$ cat src/rtl/anneal_step_ctr.sv
// SSQA run sequencer: NUM_STEPS dwell steps per trial, num_trials trials, abort and restart.
// Optional macro ANNEAL_STEP_CTR_PAUSE_EN adds a pause input that stalls RUN in place.
module anneal_step_ctr #(
  parameter int NUM_STEPS = 10,
  parameter int STEP_W    = 4,
  parameter int CYC_W     = 8,
  parameter int TRIAL_W   = 8
) (
  input  logic               clk,
  input  logic               rst_sys,
  input  logic               start,
  input  logic               abort,
`ifdef ANNEAL_STEP_CTR_PAUSE_EN
  input  logic               pause,
`endif
  input  logic [CYC_W-1:0]   cycles_per_step,
  input  logic [TRIAL_W-1:0] num_trials,
  output logic               comp_enable,
  output logic [STEP_W-1:0]  step_idx,
  output logic               step_tick,
  output logic [TRIAL_W-1:0] trial_idx,
  output logic               trial_done,
  output logic               busy,
  output logic               finish
);

  typedef enum logic [1:0] {IDLE = 2'd0, RUN = 2'd1, GAP = 2'd2, DONE = 2'd3} state_e;

  state_e             state_q, state_d;
  logic [CYC_W-1:0]   cps_q, cps_d;
  logic [TRIAL_W-1:0] ntr_q, ntr_d;
  logic [CYC_W-1:0]   cyc_q, cyc_d;
  logic [STEP_W-1:0]  step_q, step_d;
  logic [TRIAL_W-1:0] trial_q, trial_d;

  logic stall;
`ifdef ANNEAL_STEP_CTR_PAUSE_EN
  assign stall = pause;
`else
  assign stall = 1'b0;
`endif

  logic last_cyc, last_step, last_trial;
  assign last_cyc   = (cyc_q == cps_q - CYC_W'(1));
  assign last_step  = (step_q == STEP_W'(NUM_STEPS - 1));
  assign last_trial = (trial_q == ntr_q - TRIAL_W'(1));

  always_ff @(posedge clk or posedge rst_sys) begin
    if (rst_sys) begin
      state_q <= IDLE;
      cps_q   <= '0;
      ntr_q   <= '0;
      cyc_q   <= '0;
      step_q  <= '0;
      trial_q <= '0;
    end else begin
      state_q <= state_d;
      cps_q   <= cps_d;
      ntr_q   <= ntr_d;
      cyc_q   <= cyc_d;
      step_q  <= step_d;
      trial_q <= trial_d;
    end
  end

  always_comb begin
    state_d = state_q;
    cps_d   = cps_q;
    ntr_d   = ntr_q;
    cyc_d   = cyc_q;
    step_d  = step_q;
    trial_d = trial_q;
    if (abort) begin
      state_d = IDLE;
      cyc_d   = '0;
      step_d  = '0;
      trial_d = '0;
    end else begin
      unique case (state_q)
        IDLE, DONE: begin
          if (start) begin
            // Zero config means "one": keeps the terminal compares well-defined.
            cps_d   = (cycles_per_step == '0) ? CYC_W'(1) : cycles_per_step;
            ntr_d   = (num_trials == '0) ? TRIAL_W'(1) : num_trials;
            cyc_d   = '0;
            step_d  = '0;
            trial_d = '0;
            state_d = RUN;
          end
        end
        RUN: begin
          if (!stall) begin
            if (last_cyc) begin
              cyc_d = '0;
              if (!last_step) begin
                step_d = step_q + STEP_W'(1);
              end else begin
                step_d  = '0;
                state_d = GAP;
              end
            end else begin
              cyc_d = cyc_q + CYC_W'(1);
            end
          end
        end
        GAP: begin
          if (last_trial) begin
            state_d = DONE;
          end else begin
            trial_d = trial_q + TRIAL_W'(1);
            state_d = RUN;
          end
        end
        default: state_d = IDLE;
      endcase
    end
  end

  always_comb begin
    comp_enable = (state_q == RUN) && !stall;
    step_tick   = (state_q == RUN) && !stall && !abort && last_cyc;
    trial_done  = (state_q == GAP) && !abort;
    busy        = (state_q == RUN) || (state_q == GAP);
    finish      = (state_q == DONE);
    step_idx    = step_q;
    trial_idx   = trial_q;
  end

endmodule
$ cat config.mk
export PLATFORM = ihp-sg13g2
export DESIGN_NAME = anneal_step_ctr
export DESIGN_NICKNAME = d
export VERILOG_FILES = /design/src/rtl/anneal_step_ctr.sv
export SDC_FILE = /design/constraint.sdc
export NUM_CORES = 1
export LEC_CHECK = 0
export BUFFER_PORTS_ARGS = -buffer_cell sg13g2_buf_2
export CORE_ASPECT_RATIO = 0.75
export CORE_MARGIN = 22
export CORE_UTILIZATION = 63
export DETAILED_ROUTE_END_ITERATION = 10
export GPL_TIMING_DRIVEN = 0
export HOLD_SLACK_MARGIN = 0.08
export PLACE_DENSITY = 0.88
export SKIP_LAST_GASP = 1
export SYNTH_ARGS = -nofsm -noshare
export SYNTH_HDL_FRONTEND = slang
export SYNTH_SLANG_ARGS = --single-unit
$ cat constraint.sdc
create_clock -name clk -period 3.25 [get_ports clk]
set_clock_uncertainty 0.2 [all_clocks]
set_input_delay 0.1625 -clock clk [delete_from_list [all_inputs] [get_ports clk]]
set_output_delay 0.1625 -clock clk [all_outputs]
set_load 0.01 [all_outputs]
[After elaboration in Yosys (flattened, before gate mapping)]
Index checks and enable logic that the tools add are counted.
Word-level totals
  bits in registers: 38
  bits in latches: 0
  RAM bits: 0
  ROM bits: 0
  output and inout bits: 17
  memories: 0
Cells by class
  add/subtract/negate cells: 5
  multipliers: 0
  divide/modulo/power cells: 0
  order comparisons: 0
  equal/unequal tests: 10
  shift operators: 0
  muxes and demuxes: 20
  bitwise operators: 1
  reduce and logical (&&, ||, !) cells: 16
Operators by type and width (number)
  $mux 8: 7
  $pmux 8 s2: 2
  $add 8x1->8 const B: 2
  $eq 8x8->1: 2
  $logic_not 8->1: 2
  $mux 4: 4
  $sub 8x1->8 const B: 2
  $ne 3x3->1 const B: 4
  $reduce_and 3->1: 4
  $mux 2: 5
  $pmux 4 s2: 1
  $pmux 2 s3: 1
  $reduce_bool 3->1: 2
  $add 4x1->4 const B: 1
  $eq 2x2->1 const B: 2
  $eq 4x4->1 const B: 1
  $logic_and 1x1->1: 3
  $eq 2x1->1 const B: 1
  $logic_not 2->1: 1
  $reduce_and 2->1: 1
  $reduce_or 2->1: 1
  $logic_not 1->1: 1
  $logic_or 1x1->1: 1
  $not 1->1: 1

[Depth between registers and ports, before layout]
Gate-level depths: netlist (run 1).
  depth after elaboration: 5
  gate-level depth with buffers: 8

[Worst setup path before layout (run 1)]
OpenSTA, ideal clock, no wires.
  path kind: register to register
  start: reg ntr_q[0]
  end: reg trial_q[7] (netlist: trial_idx[7])
  library setup time: 132 ps
  data arrival time: 1143 ps
  required time: 2918 ps
  setup slack: 1775 ps
  cell stages (with the launch flop): 9
  clock period less this slack: 1475 ps
  cells stage by stage: dfrbpq_1 > nor4_1 > nand2b_1 > xnor2_1 > nand4_1 > buf_1 > buf_2 > o21ai_1 > nand4_1
On the way
  longest elaborated chain between the ends: 4
Ends and longest elaborated chain
  start: declaration: line 31  | logic [TRIAL_W-1:0] ntr_q, ntr_d;
  start signal: assignment: line 59  | ntr_q <= ntr_d;
  $sub 8x1->8: line 46  | assign last_trial = (trial_q == ntr_q - TRIAL_W'(1));
  $eq 8x8->1: line 46
  $ne 3x3->1 (no source line)
  $reduce_and 3->1 (no source line)
  end signal: assignment: line 62  | trial_q <= trial_d;
  end: declaration: line 34  | logic [TRIAL_W-1:0] trial_q, trial_d;
No other way between the ends.
A chain may end at the register's enable or synchronous reset.

[Worst setup path after layout (run 1)]
  start: reg cps_q[1]
  end: out step_tick
On the way
  longest elaborated chain between the ends: 3
Ends and longest elaborated chain
  start: declaration: line 30  | logic [CYC_W-1:0] cps_q, cps_d;
  start signal: assignment: line 58  | cps_q <= cps_d;
  $sub 8x1->8: line 44  | assign last_cyc = (cyc_q == cps_q - CYC_W'(1));
  $eq 8x8->1: line 44
  $logic_and 1x1->1: line 121  | step_tick = (state_q == RUN) && !stall && !abort && last_cyc;
  end: declaration: line 20  | output logic step_tick,
No other way between the ends.

==> results.yml, run 1 <==
global_route:
  grt_max_degree: 9
  grt_pass1_wl_mm: 14.5
  grt_usage_pct: 7.66
  grt_pass1_vias: 2276
  antenna_found_initial: 0
  grt_overflow: 0
place:
  hpwlAfterDp_mm: 6.45
  port_buffers: 36
  pre_cts_slack_ns: 1.36
  post-place-cells: 339
  gp_congestion: 0.518
final_layout:
  final_cells: 371
  drive_above_1_share_pct: 15.9
  diodes: 0
  area_growth_pct: 20.8
  layout.filler_cells: 296
  nets: 391
detailed_routing:
  drt_iter0_drc: 173
  via_per_inst: 6.36
  drcViolationCount: 0
  wire_per_inst_um: 24.2
  wl_mm: 8.97
  postRouteAntennaNets: 0
  firstDrtPassIters: 4
  vias: 2361
die:
  die_x_um: 141
  start_util_pct: 64.1
  die_h_um: 117
  ioPinCount: 37
  die_area_sq_um: 16500
  num_rows: 19
  core_area_sq_um: 6960
  tapCellCount: 0
critical_path:
  cp.required_ns: 2.89
  crit_type: "register to output port"
  start_kind: "register"
  slowest_delay_ns: 0.28
  cp_common_cell: "buf_2"
  worstPathArrival_ns: 1.76
  crit_path_top_delay_cell: "a221oi_1"
  path_max_fanout: 8
  cp-end-kind: "output port"
  crit_chain: "or4_1, nor3_2, o21ai_1, a221oi_1, buf_2, buf_1, and3_1, buf_2"
power_and_ir_drop:
  clockPowerShare_pct: 16.5
  vdd_ir_drop_max_mv: 3.61
  switching_share_pct: 23.2
  p_per_area_nw_per_um2: 235
  p_sw_uw: 294
  power_frac_seq_pct: 61.9
  power_frac_comb_pct: 21.6
  power_uw: 1270
  cellLeakagePower_uw: 0.133
  p_int_uw: 973
logic_synthesis:
  synthFlopType: "dfrbpq_1"
  yosysWarnings: 1
  yosys-top-cells-area: "dfrbpq_1 42%, mux2_1 6.9%, xnor2_1 3.9%, nor3_1 3.9%, nand2_1 3.3%"
  syn-cell-area_sq_um: 4460
  synth_cells: 287
  yosys.area.top_type: "dfrbpq_1"
  ys_types: 33
  ys_ff_latch: 38
  ys_seq_area_share_pct: 41.7
  syn_nets: 307
  synth.avg_cell_area_sq_um: 15.6
  yosysMostFrequentCell: "dfrbpq_1"
  ys_top_cells_by_count: "38 x dfrbpq_1, 20 x nand2_1, 19 x nor3_1"
  yosysTopAreaCellShare_pct: 41.7
sta:
  max_slew_margin_pct: 86.0
  worst_slack_ns: 1.13
  rsz0062_at_grt: "no"
  setup_viol: 0
  final.min_clock_period_ns: 2.12
  setup_tns_ns: 0
  drv_fanout: 0
  max_freq_ghz: 0.471
  min_period_over_period_pct: 65.4
  tightest_slew_ns: 0.350
  finalHoldViolations: 0
  slew_viol_final: 0
clock_network:
  clk_latency_ns: 0.23
  cts_tree: "done"
  cts_setup_buffers: 0
  htree_levels: 3
  clk_pin_slew_ns: 0.04
  numCtsBuffers: 9
  cts_resized: 0
  clock_sinks: 38
  root_buffer: "buf_4"
  cts_max_path_buffers: 2
hold_path:
  hold_path_class: "input port to asynchronous set/reset pin"
run:
  cap_violations: 0
outcome:
  status: "finished, final reports clean"
-- path summary, 6_finish.rpt --
| kind | start | endpoint | slack [ns] | cells after the start |
|---|---|---|---|---|
| setup / recovery | cps_q[1] | step_tick | 1.13 | 8 |
| hold / removal | rst_sys | trial_idx[5] | 0.11 | 3 |
| setup reg to reg | cps_q[1] | state_q[0] | 1.22 | 7 |
| hold reg to reg | ntr_q[7] | ntr_q[7] | 0.13 | 1 |
| max in group asynchronous | rst_sys | cps_q[7] | 2.21 | 5 |
| min in group clk | ntr_q[7] | ntr_q[7] | 0.13 | 1 |
-- power by group through the flow --
stage | Clock, uW | Sequential, uW | Combinational (uW)
after global routing | 234 | 794 | 296
final | 209 | 785 | 273
after CTS | 214 | 785 | 268
after detailed placement | 0 | 793 | 252
after global placement | 0 | 789 | 237
after floorplan | 0 | 775 | 193
-- cells by family after synthesis --
kind of cell / synth area share, %
compound gates: 9.71
xor+xnor: 5.85
buf+inv: 4.55
flops: 41.7
mux: 7.36
simple gates: 30.8
-- cell type report --
type	count	area [sq um]	area share (%)
clock buffers	9	131	2.42
repair buffers	73	786	14.6
multi-input cells	222	2400	44.5
flip-flops and latches	38	1860	34.5
plain buffers	12	120	2.22
inverters	15	83.5	1.55
clock inverters	2	10.9	0.202
-- routing by layer --
metal,routed length [um],track usage [%]
Metal2,4520,19.9
Metal5,37,0
Metal4,514,0
Metal3,3900,11.7
-- worst max-delay path, delay by kind of cell (launching register included) --
family	cells	cell delay [ns]
flops	1	0.24
compound gates	2	0.36
simple gates	3	0.53
buf+inv	3	0.41
-- placed cells by master, fill, tap and decap left out, types with 2 or more instances in the layout --
cell / instances
buf_4: 12
nor2b_1: 12
nand2_1: 20
xnor2_1: 12
dfrbpq_1: 38
inv_1: 16
a21o_1: 5
a22oi_1: 5
nor2_1: 17
and4_1: 2
nand2b_1: 5
a221oi_1: 3
or3_1: 8
a21oi_1: 14
and2_1: 6
xor2_1: 6
mux2_1: 17
buf_1: 19
nor4_1: 10
and3_1: 8
buf_2: 42
o21ai_1: 16
nand4_1: 13
dlygate4sd3_1: 21
nand3b_1: 2
nand3_1: 16
nor3_1: 19
-- registers in the layout (all words and copies together) (netlist names) --
name       flops
cyc_q          8
state_q        2
cps_q          8
trial_idx      8
ntr_q          8
step_idx       4
-- what timing repair did --
item / CTS / global route
endpoints found under the setup margin: 0 / 0
hold buffers: 21 / 0
endpoints found under the hold margin: 20 / 0
-- through the flow --
stage / hold WS [ns] / utilization (%) / area (sq um)
6_report: 0.107 / 77.4 / 5390
5_1_grt: 0.0987 / 77.4 / 5390
4_1_cts: 0.101 / 77.4 / 5390
3_5_place_dp: 0.119 / 70.5 / 4910
3_3_place_gp: 0.122 / 68.8 / 4790
2_1_floorplan: 0.0212 / - / 4460
Note: power is estimated with default switching activity, not from simulation.
==> run 2: changes to the inputs <==
- CORE_UTILIZATION: 63 -> 53
- PLACE_DENSITY: 0.88 -> 0.78
- clock period: 3.25 -> 1.8 ns (I/O delays scaled with it)
==> run 2 against run 1 <==
Effect of this change:
- the run now ends with negative setup slack unresolved
- wire length is 7.0% higher
- sequential cell count is the same
- design area grew 4.6%
- critical endpoint unchanged
==> results.yml, run 2 (synthesis gave the netlist of run 1 again) <==
sta:
  finalHoldViolations: 0
  setup_tns_ns: -0.0374
  rsz0062_at_grt: "yes"
  slew_viol_final: 0
  worst_slack_ns: -0.0374
  setup_viol: 1
  max_slew_margin_pct: 86.8
  max_freq_ghz: 0.544
  min_period_over_period_pct: 102
  drv_fanout: 0
  final.min_clock_period_ns: 1.84
  tightest_slew_ns: 0.332
final_layout:
  post-route-util_pct: 70.6
  area_growth_pct: 26.3
  drive_above_1_share_pct: 19.9
  final_cell_mix: "50 x buf_2, 32 x dfrbpq_1, 27 x buf_1, 24 x dlygate4sd3_1, 20 x nand2_1"
  layout.filler_cells: 378
  layout_commonest_cell: "buf_2"
  nets: 411
  diodes: 0
global_route:
  grt_overflow: 0
  grt_usage_pct: 7.06
  antenna_found_initial: 0
  grt_pass1_wl_mm: 15.0
  grt_max_degree: 9
  grt_pass1_vias: 2374
detailed_routing:
  via_per_inst: 6.29
  vias: 2459
  firstDrtPassIters: 4
  postRouteAntennaNets: 0
  wire_per_inst_um: 24.6
  wl_mm: 9.60
  drt_iter0_drc: 108
  drcViolationCount: 0
critical_path:
  slowest_delay_ns: 0.24
  cp_common_cell: "buf_2"
  start_kind: "register"
  cp.required_ns: 1.51
  crit_chain: "or4_1, nor3_2, o21ai_1, a221oi_1, buf_2, buf_8, and3_1, buf_2"
  reg2reg_depth: 9
  crit_path_top_delay_cell: "or4_1"
  cp-end-kind: "output port"
  path_max_fanout: 5
  crit_type: "register to output port"
  worstPathArrival_ns: 1.55
place:
  hpwlAfterDp_mm: 6.69
  gp_congestion: 0.527
  port_buffers: 36
power_and_ir_drop:
  cellLeakagePower_uw: 0.183
  vdd_ir_drop_max_mv: 5.57
  p_per_area_nw_per_um2: 421
clock_network:
  root_buffer: "buf_4"
  clk_pin_slew_ns: 0.05
  cts_tree: "done"
  clk_latency_ns: 0.23
  cts_max_path_buffers: 2
  numCtsBuffers: 9
  clock_sinks: 38
  htree_levels: 3
outcome:
  violations: "negative setup slack"
  status: "finished, violations left"
die:
  die_area_sq_um: 18500
  num_rows: 20
  die_x_um: 150
  tapCellCount: 0
  start_util_pct: 55.9
  ioPinCount: 37
  core_area_sq_um: 7980
  die_h_um: 123
hold_path:
  hold_path_class: "input port to register"
  hold_depth: 5
run:
  cap_violations: 0
run 2: metal layers:
layer,vias to the layer above,GRT usage (%),routed length (um),part of all wire [%]
Metal1,1267,-,-,-
Metal2,1100,16.8,4800,50
Metal3,92,11.9,4350,45
Metal4,0,0,457,4.8
Metal5,-,0,0,0
run 2: layout make-up:
type	count	area (sq um)	share of cell area (%)
Inverter	15	87.1	1.54
Multi-Input combinational cell	222	2430	43.1
Buffer	12	122	2.16
Clock buffer	9	131	2.32
Timing Repair Buffer	93	987	17.5
Clock inverter	2	10.9	0.193
Sequential cell	38	1870	33.2
run 2: repair_timing:
| item | 4_1_cts | 5_1_grt |
|---|---|---|
| pin swaps | 1 | 8 |
| endpoints found under the hold margin | 27 | 0 |
| setup buffers | 2 | 15 |
| gates resized for setup | 6 | 16 |
| hold buffers | 24 | 0 |
| endpoints found under the setup margin | 10 | 18 |
run 2: worst paths after layout:
kind                       slack (ns)            to      from
setup reg to reg                 0.10   step_idx[3]  cps_q[1]
hold / removal                   0.11  trial_idx[0]     abort
max in group asynchronous        0.46      ntr_q[5]   rst_sys
min in group asynchronous        0.29  trial_idx[5]   rst_sys
setup / recovery                -0.04     step_tick  cps_q[1]
hold reg to reg                  0.13      ntr_q[7]  ntr_q[7]
run 2: where the power goes:
part / switching [uW] / internal, uW
registers: 112 / 1320
clock network: 200 / 186
logic: 256 / 302
total: 568 / 1810
run 2: critical path, delay by kind of cell (launching register included):
family	cells	cell delay [ns]
buffers and inverters	3	0.31
AO/OA/AOI/OAI	2	0.33
flip-flops	1	0.21
AND/OR/NAND/NOR	3	0.47
run 2: per-stage QoR:
| step | hold slack [ns] | cell area [sq um] | std cells | setup slack, ns | power (uW) |
|---|---|---|---|---|---|
| 2_1_floorplan | -0.0513 | 4460 | 287 | 0.325 | 1750 |
| 3_3_place_gp | 0.0499 | 4790 | 323 | 0.145 | 1860 |
| 3_5_place_dp | 0.0590 | 4910 | 339 | -0.100 | 1890 |
| 4_1_cts | 0.0952 | 5460 | 376 | -0.0476 | 2320 |
| 5_1_grt | 0.127 | 5640 | 391 | -0.111 | 2470 |
| 6_report | 0.108 | 5640 | 391 | -0.0374 | 2370 |
